[src/rtl/bcd_to_binary_seq.sv]
// Sequential three-digit BCD to binary converter using reverse double-dabble.
// One shift-and-correct iteration per clock; ten iterations per valid request.
module bcd_to_binary_seq (
  input  logic       i_clk,
  input  logic       i_rst_n,
  input  logic       i_start,
  input  logic [3:0] i_hunds,
  input  logic [3:0] i_tens,
  input  logic [3:0] i_units,
  output logic [9:0] o_result,
  output logic       o_busy,
  output logic       o_done,
  output logic       o_error
);

  typedef enum logic [1:0] {
    S_IDLE  = 2'd0,
    S_SHIFT = 2'd1,
    S_DONE  = 2'd2
  } state_t;

  state_t      r_state;
  logic [3:0]  r_cnt;
  logic [21:0] r_sr;
  logic [9:0]  r_result;
  logic        r_busy;
  logic        r_done;
  logic        r_error;

  logic        w_bad;
  logic [21:0] w_shifted;
  logic [21:0] w_next;

  assign w_bad = (i_hunds > 4'd9) || (i_tens > 4'd9) || (i_units > 4'd9);

  // Rotate rather than zero-fill: binary bit 0 is still empty before every
  // iteration, so this is identical to a plain right shift.
  assign w_shifted = {r_sr[0], r_sr[21:1]};
  assign w_next[9:0] = w_shifted[9:0];

  generate
    for (genvar gi = 0; gi < 3; gi++) begin : g_nibble_fix
      assign w_next[10+4*gi +: 4] = (w_shifted[10+4*gi +: 4] >= 4'd8)
                                    ? (w_shifted[10+4*gi +: 4] - 4'd3)
                                    : w_shifted[10+4*gi +: 4];
    end
  endgenerate

  always_ff @(posedge i_clk or negedge i_rst_n) begin
    if (!i_rst_n) begin
      r_state  <= S_IDLE;
      r_cnt    <= 4'd0;
      r_sr     <= 22'd0;
      r_result <= 10'd0;
      r_busy   <= 1'b0;
      r_done   <= 1'b0;
      r_error  <= 1'b0;
    end else begin
      case (r_state)
        S_IDLE: begin
          r_done <= 1'b0;
          if (i_start) begin
            r_sr    <= {i_hunds, i_tens, i_units, 10'd0};
            r_error <= w_bad;
            r_busy  <= 1'b1;
            if (w_bad) begin
              r_result <= 10'd0;
              r_done   <= 1'b1;
              r_state  <= S_DONE;
            end else begin
              r_cnt   <= 4'd0;
              r_state <= S_SHIFT;
            end
          end
        end
        S_SHIFT: begin
          r_sr <= w_next;
          if (r_cnt == 4'd9) begin
            r_result <= w_next[9:0];
            r_done   <= 1'b1;
            r_state  <= S_DONE;
          end else begin
            r_cnt <= r_cnt + 4'd1;
          end
        end
        S_DONE: begin
          r_done  <= 1'b0;
          r_busy  <= 1'b0;
          r_state <= S_IDLE;
        end
        default: begin
          r_done  <= 1'b0;
          r_busy  <= 1'b0;
          r_state <= S_IDLE;
        end
      endcase
    end
  end

  assign o_result = r_result;
  assign o_busy   = r_busy;
  assign o_done   = r_done;
  assign o_error  = r_error;

endmodule

[config.mk]
export PLATFORM = ihp-sg13g2
export DESIGN_NAME = bcd_to_binary_seq
export DESIGN_NICKNAME = d
export VERILOG_FILES = /design/src/rtl/bcd_to_binary_seq.sv
export SDC_FILE = /design/constraint.sdc
export NUM_CORES = 1
export LEC_CHECK = 0
export BUFFER_PORTS_ARGS = -buffer_cell sg13g2_buf_2
export CAP_MARGIN = 20
export CELL_PAD_IN_SITES_DETAIL_PLACEMENT = 0
export CELL_PAD_IN_SITES_GLOBAL_PLACEMENT = 2
export CORE_ASPECT_RATIO = 1.2
export CORE_MARGIN = 25
export CORE_UTILIZATION = 41
export CTS_CLUSTER_DIAMETER = 80
export CTS_CLUSTER_SIZE = 6
export DETAILED_ROUTE_END_ITERATION = 7
export GPL_TIMING_DRIVEN = 0
export PLACE_DENSITY_LB_ADDON = 0.15
export SLEW_MARGIN = 30
export SYNTH_ARGS = -nofsm -noshare
export SYNTH_HDL_FRONTEND = slang
export SYNTH_SLANG_ARGS = --single-unit
export TNS_END_PERCENT = 10
[constraint.sdc]
create_clock -name i_clk -period 1.7 [get_ports i_clk]
set_clock_uncertainty 0.2 [all_clocks]
set_input_delay 0.255 -clock i_clk [delete_from_list [all_inputs] [get_ports i_clk]]
set_output_delay 0.255 -clock i_clk [all_outputs]
set_load 0.05 [all_outputs]
==> metrics, run 1 <==
run status=finished clean; drt total wl=between 7 and 8 mm; Worst Max-Slew Pin Slew=roughly 0.24 ns; WHS=around 0.026 ns; Metal3 routed WL=between 3 and 4 mm; Core Box Area=about 0.0083 sq mm; WP data required=1.61 ns; worst skew pair latency=approximately 0.23 ns; Slew Limit Fails=0; remaining global-route overflow=0; Starting Density=43.0%; pwr/cell area=~680 mW/mm^2; Max Cap Viol=0; Syn-to-layout area delta=15.5%; number of global-route vias before repair=between 1500 and 2000; GRT Overall Usage=a little over 5%; Seq/Total Area, Yosys=a little under three fifths; antenna violations before repair=0; Worst setup EP type=register; LEAKAGE=0.281 uW; Buffers on Ports=27; net total in the final layout=276; Synth cell types=26; period utilization=about 94%; number of H-tree levels=3; Avg WL per Cell=27.1 microns; Post-Synthesis Cell Area=about 0.0036 sq mm; Num CTS Buffers=9; dpl cells=about 250; Root Driver=buf_4; DRT antenna net count=0; Die Area=0.0207 sq mm; TritonCTS Sinks=41; site row count=26; CTS tree=built; post-synth top area cell=dfrbpq_1; count leader, synth=dfrbpq_1; hold crit path type=in -> reg; tap cells=0; Metal4 Wirelength=196 microns; Pre-antenna DRT Iters=4; crit path max fanout=8; Vias/cell=6.18; CP Class=in -> reg; Max-slew headroom=roughly 90%; FF+latch count, synth=41; GP Congestion=0.513; syn nets=220; Worst-path clk slew=roughly 0.040 ns; Top Ports=28; critical path data arrival time=1.51 ns; wl on Metal2=slightly below 4 mm; Post-Route Utilization=49.7%; min Tclk post-route=roughly 1.6 ns; Synth area leaders=dfrbpq_1, mux2_1, o21ai_1, a21oi_1, inv_1; share of cells above drive strength 1=roughly 17%; Post-DP HPWL=about 5.6 mm; setup violators final=0; top cells by count, synth=dfrbpq_1, o21ai_1, a21oi_1, inv_1, nand2_1; RSZ-0062 raised after global routing=no; synthesized area per cell=17.5 sq um; Starting DRT DRC Count=77; Ys Warns=1; drc violations=0; pin count of the biggest net entering global routing=9; crit start category=primary input; Die Y=153 microns; top-area cell type share of the netlist area=a little under three fifths; worst vdd ir=~5100 uV; clock buffer depth=2; Post-synth top flop=dfrbpq_1; Post-Layout Cell Count=266; cell count after synthesis=205; Ant. Diodes=0; die outline width=~140 microns; FMAX=624 MHz; max-fanout violation count=0; DR vias=around 1600; Hold Vio Cnt, Final=0; global-route wire length before repair=around 11 mm
-- placed cells by master (no fill, tap or decap) --
| master | netlist | final |
|---|---|---|
| a22oi_1 | 4 | 4 |
| and2_1 | 11 | 11 |
| nand2b_1 | 5 | 5 |
| buf_4 | 1 | 10 |
| a21oi_1 | 21 | 21 |
| or2_1 | 4 | 4 |
| o21ai_1 | 26 | 26 |
| xnor2_1 | 2 | 2 |
| a21o_1 | 2 | 2 |
| nor2_1 | 10 | 10 |
| inv_2 | 1 | 1 |
| a21oi_2 | 1 | 1 |
| xor2_1 | 3 | 3 |
| inv_1 | 21 | 28 |
| buf_8 | 1 | 1 |
| nor2b_2 | 1 | 1 |
| nand2_1 | 15 | 15 |
| nand3_1 | 5 | 5 |
| a221oi_1 | 5 | 5 |
| mux2_1 | 13 | 13 |
| dfrbpq_1 | 41 | 41 |
| nor3_1 | 4 | 4 |
| nand4_1 | 1 | 1 |
| and4_1 | 1 | 1 |
| buf_1 | 3 | 18 |
| buf_2 | 3 | 32 |
| dlygate4sd3_1 | 0 | 1 |
-- where the power goes --
part	switching [uW]	internal (uW)	total (uW)
logic	360	282	642
registers	141	1610	1750
clock network	232	207	439
total	733	2100	2830
-- through the flow --
step | worst slack, ns | TNS (ns) | total power (uW) | area (sq um)
3_5_place_dp | -0.0630 | -0.408 | 2400 | 3950
2_1_floorplan | 0.524 | 0 | 2190 | 3590
6_report | 0.0981 | 0 | 2830 | 4150
3_3_place_gp | 0.224 | 0 | 2360 | 3840
5_1_grt | 0.0315 | 0 | 2980 | 4150
4_1_cts | 0.0871 | 0 | 2840 | 4120
-- sequential cells by signal, summed over array words and instances (netlist names) --
name and count:
o_error 1, o_busy 1, r_sr 22, o_done 1, r_cnt 4, o_result 10
r_state 2
-- layer usage --
layer   GRT usage (%)  up-vias  part of all wire, %
Metal5              0        -                    0
Metal4              0        0                  2.7
Metal3           7.72       27                   43
Metal2           13.1      772                   55
Metal1              -      845                    -
-- worst paths after layout --
kind                                 start           to  slack [ns]  cells after the start
worst max-delay path             i_tens[3]  o_result[6]         0.1                      8
worst min-delay path            i_units[3]     r_sr[13]        0.03                      3
worst max register to register  r_state[0]  o_result[6]        0.14                      8
worst min register to register      o_busy       o_busy        0.09                      2
max in group asynchronous          i_rst_n      r_sr[1]        0.56                      4
min in group asynchronous          i_rst_n     r_sr[20]        0.18                      2
-- worst max-delay path: stages --
cell and delay, ns:
dlygate4sd3_1 0.36, buf_2 0.08, o21ai_1 0.07, nand4_1 0.16, nand3_1 0.11, buf_4 0.12, buf_2 0.15, mux2_1 0.19
-- layout make-up --
class                   instances  area [sq um]
plain buffers                   8          87.1
inverters                      22           122
clock inverters                 7          38.1
fillers                       501          4200
multi-input cells             134          1370
clock buffers                   9           131
repair buffers                 45           388
flip-flops and latches         41          2010
-- cells by family (layout without fill, tap and decap cells) --
kind of cell           Yosys count  count (layout)  synth area share (%)
AND/OR/NAND/NOR                 57              57                  13.4
multiplexers                    13              13                  6.57
flip-flops                      41              41                  55.9
AO/OA/AOI/OAI                   59              59                  16.2
buffers and inverters           30              91                  5.81
XOR/XNOR                         5               5                  2.02
-- timing repair --
item,CTS,global route
endpoints found under the hold margin,0,1
endpoints found under the setup margin,8,8
resized for setup,1,1
setup buffers,0,1
hold buffers,0,1
(Power assumes the default switching activity.)
==> run 2: changes to the inputs <==
CORE_MARGIN = 22   (was 25)
clock period = 1.9 ns   (was 1.7 ns; I/O delays follow)
==> run 2 against run 1 <==
Die area shrank 8.2%. Largest cell class unchanged. Worst setup slack improved by 0.11 ns. Via count shrank 3.0%. Clock-buffer cell count stayed put. Critical path depth decreased by 1. Final area fell by 0.66%. Final cell count decreased by 0.75%. Wire length decreased by 1.9%.
==> metrics, run 2 (same netlist as run 1, synthesis figures left out) <==
pwr/cell area=613 mW/mm^2; DR vias=between 1500 and 2000; most frequent cells in the layout=dfrbpq_1, buf_2, inv_1, o21ai_1, a21oi_1; number of global-route vias before repair=between 1500 and 2000; worst slack, placed=around 0.11 ns; Setup WS post-layout=0.208 ns; Metal3 routed WL=3.09 mm; net total in the final layout=roughly 270; hold crit path type=in -> reg; Syn-to-layout area delta=14.8%; Max-slew headroom=89.9%; Largest register FFs=22; Worst setup EP type=register; Worst-path clk slew=about 0.05 ns; worst skew pair latency=0.23 ns; share of cells above drive strength 1=16.7%; remaining global-route overflow=0; Starting DRT DRC Count=80; Metal4 Wirelength=roughly 140 microns; most flop-heavy register=r_sr; pin count of the biggest net entering global routing=9; Post-DP HPWL=approximately 5.5 mm; DRT antenna net count=0; Root Driver=buf_4; Max Cap Viol=0; wl on Metal2=between 3 and 4 mm; Num CTS Buffers=9; Starting Density=a little over two fifths; TritonCTS Sinks=a little over 40; hold_buf cts=0; setup violators final=0; run status=finished clean; CP Class=reg -> reg; Top Ports=28; footprint of the multi-input gates=between 0.001 and 0.0015 sq mm; Buffers on Ports=27; die outline width=roughly 130 microns; critical path data arrival time=1.60 ns; site row count=26; Worst Hold Depth=3; drc violations=0; period utilization=approximately 89%; CTS tree=built; drt total wl=between 7 and 8 mm; setup bufs post-CTS=0; GP Congestion=about 0.49; Die Area=roughly 0.019 sq mm; commonest non-fill, non-tap cell in the layout=dfrbpq_1; WP data required=around 1.8 ns; Avg WL per Cell=around 27 microns; FMAX=591 MHz; Slew Limit Fails=0; storage element area=0.00201 sq mm; crit start category=register; min Tclk post-route=around 1.7 ns; tap cells=0; RSZ-0062 raised after global routing=no; crit path max fanout=8; WHS=0.0624 ns; Setup TNS Final=0 ns; Ant. Diodes=0; Post-Layout Cell Count=264; clock buffer depth=2; post_cts resized=0; Reg2Reg Depth=7; max-fanout violation count=0; Core Box Area=about 0.0083 sq mm; placed cell area=approximately 0.0040 sq mm; Pre-antenna DRT Iters=4; Hold Vio Cnt, Final=0; LEAKAGE=approximately 0.28 uW; antenna violations before repair=0; number of H-tree levels=3; Fillers=between 400 and 500; Final Cell Area=approximately 0.0041 sq mm; global-route wire length before repair=11.2 mm; worst vdd ir=4340 uV; Worst Max-Slew Pin Slew=around 0.25 ns; GRT Overall Usage=~5.5%; Die Y=147 microns; dpl cells=~250; Vias/cell=a little over 6
-- run 2: cell count changes in the layout (fill, tap and decap cells not counted) --
| cell | previous run | this run |
|---|---|---|
| dlygate4sd3_1 | 1 | 0 |
| buf_2 | 32 | 30 |
| buf_1 | 18 | 19 |
-- run 2: metrics by stage --
step | utilization (%) | power [uW]
2_1_floorplan | - | 1960
3_3_place_gp | 45.9 | 2110
3_5_place_dp | 47.3 | 2150
4_1_cts | 49.3 | 2540
5_1_grt | 49.3 | 2660
6_report | 49.3 | 2530
-- run 2: area by class of cell --
class                           instances  area share (%)
Sequential cell                        41            48.7
Multi-Input combinational cell        134            33.3
Buffer                                  8            2.11
Clock inverter                          7           0.925
Clock buffer                            9            3.17
Inverter                               22            2.95
Timing Repair Buffer                   43            8.76
-- run 2: power by group --
part / total [uW] / internal [uW] / switching [uW]
logic: 571 / 249 / 322
clock network: 390 / 185 / 205
registers: 1560 / 1440 / 127
total: 2530 / 1870 / 654
-- run 2: final timing paths --
check,start,end,slack [ns]
min in group asynchronous,i_rst_n,r_sr[12],0.16
setup / recovery,r_state[0],o_result[9],0.21
setup reg to reg,r_state[0],o_result[9],0.21
max in group asynchronous,i_rst_n,r_sr[21],0.91
hold reg to reg,r_sr[21],r_sr[21],0.10
hold / removal,i_tens[3],r_sr[17],0.06
-- run 2: critical path, cell delays in order (launching register included) --
cell and delay (ns):
dfrbpq_1 0.22, nor2b_2 0.14, buf_1 0.17, o21ai_1 0.15, nand3_1 0.12, buf_4 0.13, buf_1 0.23, mux2_1 0.22
-- run 2: per-layer routing --
metal   part of all wire, %  up-vias  track usage (%)
Metal1                    -      847                -
Metal2                   54      725             14.0
Metal3                   44       22             8.46
Metal4                  1.9        0                0
Metal5                    0        -                0
==> run 3: changes to the inputs <==
ABC_CLOCK_PERIOD_IN_PS = 1900   (was default)
CORE_ASPECT_RATIO = 0.7   (was 1.2)
SLEW_MARGIN = default   (was 30)
==> run 3 against run 2 <==
Sequential cell count stayed put. Hold slack worse by 0.011 ns. Worst setup slack worse by 0.015 ns. Register-to-register slack about the same. Via count hardly changed. Critical path depth unchanged. Global-route usage barely moved. Final area unchanged. Non-clock buffer count is the same. Sequential share of layout area is the same. Maximum frequency fell by 0.87%. Power is essentially flat. Critical path type unchanged. Critical endpoint is now o_result[2]. Largest cell class unchanged.
==> metrics, run 3 (same netlist as run 1, synthesis figures left out) <==
run status=finished clean; die outline width=~160 microns; Combinational Power Share=between 20% and 30%; Worst Max-Slew Pin Slew=around 0.28 ns; site row count=20; Worst setup EP type=register; Hold Vio Cnt, Final=0; FMAX=slightly below 600 MHz; DRT antenna net count=0; Clk pwr share=15.5%; pwr/cell area=approximately 600 mW/mm^2; setup bufs post-CTS=0; Pre-antenna DRT Iters=4; Fillers=slightly above 500; Setup TNS Final=0 ns; crit start category=register; worst vdd ir=5270 uV; DR vias=approximately 1600; WP data required=1.81 ns; Post-DP HPWL=5.64 mm; period utilization=between 80 and 90%; Internal Pwr Total=1870 uW; Largest register FFs=22; Syn-to-layout area delta=14.8%; Core Box Area=0.00842 sq mm; remaining global-route overflow=0; number of H-tree levels=3; antenna violations before repair=0; Switching Share=between 20% and 30%; GRT Overall Usage=between 5 and 6%; Slew Limit Fails=0; Die Area=between 0.015 and 0.02 sq mm; worst skew pair latency=about 0.22 ns; min Tclk post-route=~1.7 ns; Final Power=between 2000 and 3000 uW; global-route wire length before repair=between 10 and 15 mm; tap cells=0; setup violators final=0; Vias/cell=roughly 6.0; TritonCTS Sinks=around 40; commonest non-fill, non-tap cell in the layout=dfrbpq_1; pin count of the biggest net entering global routing=9; Seq pwr share=about three fifths; Top Ports=28; number of global-route vias before repair=approximately 1700; LEAKAGE=~0.28 uW; CP Class=reg -> reg; Die Y=between 100 and 150 microns; clock buffer depth=2; drt total wl=just over 7 mm; Avg WL per Cell=roughly 27 microns; Buffers on Ports=27; Num CTS Buffers=9; Starting DRT DRC Count=90; share of cells above drive strength 1=between 10% and 20%; most flop-heavy register=r_sr; Worst-path clk slew=0.05 ns; RSZ-0062 raised after global routing=no; Max-slew headroom=between 80 and 90%; net total in the final layout=around 270; max-fanout violation count=0; hold_buf cts=0; post_cts resized=0; critical path data arrival time=between 1.5 and 2 ns; Max Cap Viol=0; NetSw=654 uW; Root Driver=buf_4; crit path max fanout=8; most frequent cells in the layout=dfrbpq_1, buf_2, inv_1, o21ai_1, a21oi_1; CTS tree=built; drc violations=0; Starting Density=a little over two fifths; hold crit path type=in -> reg; Ant. Diodes=0; GP Congestion=roughly 0.48
==> run 3: cell counts in the layout (fill, tap and decap cells not counted) <==
Identical to the previous run, type by type.
==> run 3: power groups by stage <==
stage | logic [uW] | registers (uW) | clock network [uW]
after floorplan | 368 | 1590 | 0
after global placement | 534 | 1570 | 0
after detailed placement | 573 | 1580 | 0
after CTS | 578 | 1560 | 399
after global routing | 639 | 1580 | 429
final | 573 | 1560 | 391
==> run 3: critical path, stage by stage, from the launching register on <==
cell	delay (ns)
dfrbpq_1	0.21
nor2b_2	0.14
buf_1	0.18
o21ai_1	0.18
nand3_1	0.11
buf_4	0.12
buf_1	0.22
mux2_1	0.22
==> run 3: path summary, 6_finish.rpt <==
check                                 from           to  slack, ns  depth (start not counted)
worst max register to register  r_state[0]  o_result[2]       0.19                          7
worst min register to register      o_busy       o_busy       0.09                          2
min in group asynchronous          i_rst_n     r_sr[14]       0.43                          3
max in group asynchronous          i_rst_n  o_result[3]       0.82                          4
worst max-delay path            r_state[0]  o_result[2]       0.19                          7
worst min-delay path             i_tens[3]     r_sr[17]       0.05                          3
==> run 3: layer usage <==
layer	share of wire, %	routed length (microns)	GRT usage [%]	up-vias
Metal1	-	-	-	845
Metal2	53	3850	13.8	732
Metal3	46	3310	8.97	16
Metal4	0.90	65	0	0
Metal5	0	0	0	-
==> run 3: stage by stage <==
stage | instance area, sq um | cells | hold WS [ns] | setup slack [ns] | util (%)
2_1_floorplan | 3590 | 205 | 0.0713 | 0.694 | -
3_3_place_gp | 3840 | 232 | 0.0785 | 0.366 | 45.6
3_5_place_dp | 3950 | 248 | 0.0846 | 0.0862 | 46.9
4_1_cts | 4120 | 264 | 0.0366 | 0.140 | 48.9
5_1_grt | 4120 | 264 | 0.0281 | 0.0394 | 48.9
6_report | 4120 | 264 | 0.0514 | 0.194 | 48.9
==> run 3: layout make-up <==
class	instances	area (sq um)	area share (%)
plain buffers	8	87.1	2.11
clock buffers	9	131	3.17
clock inverters	7	38.1	0.925
inverters	22	122	2.95
multi-input cells	134	1370	33.3
flip-flops and latches	41	2010	48.7
repair buffers	43	361	8.76
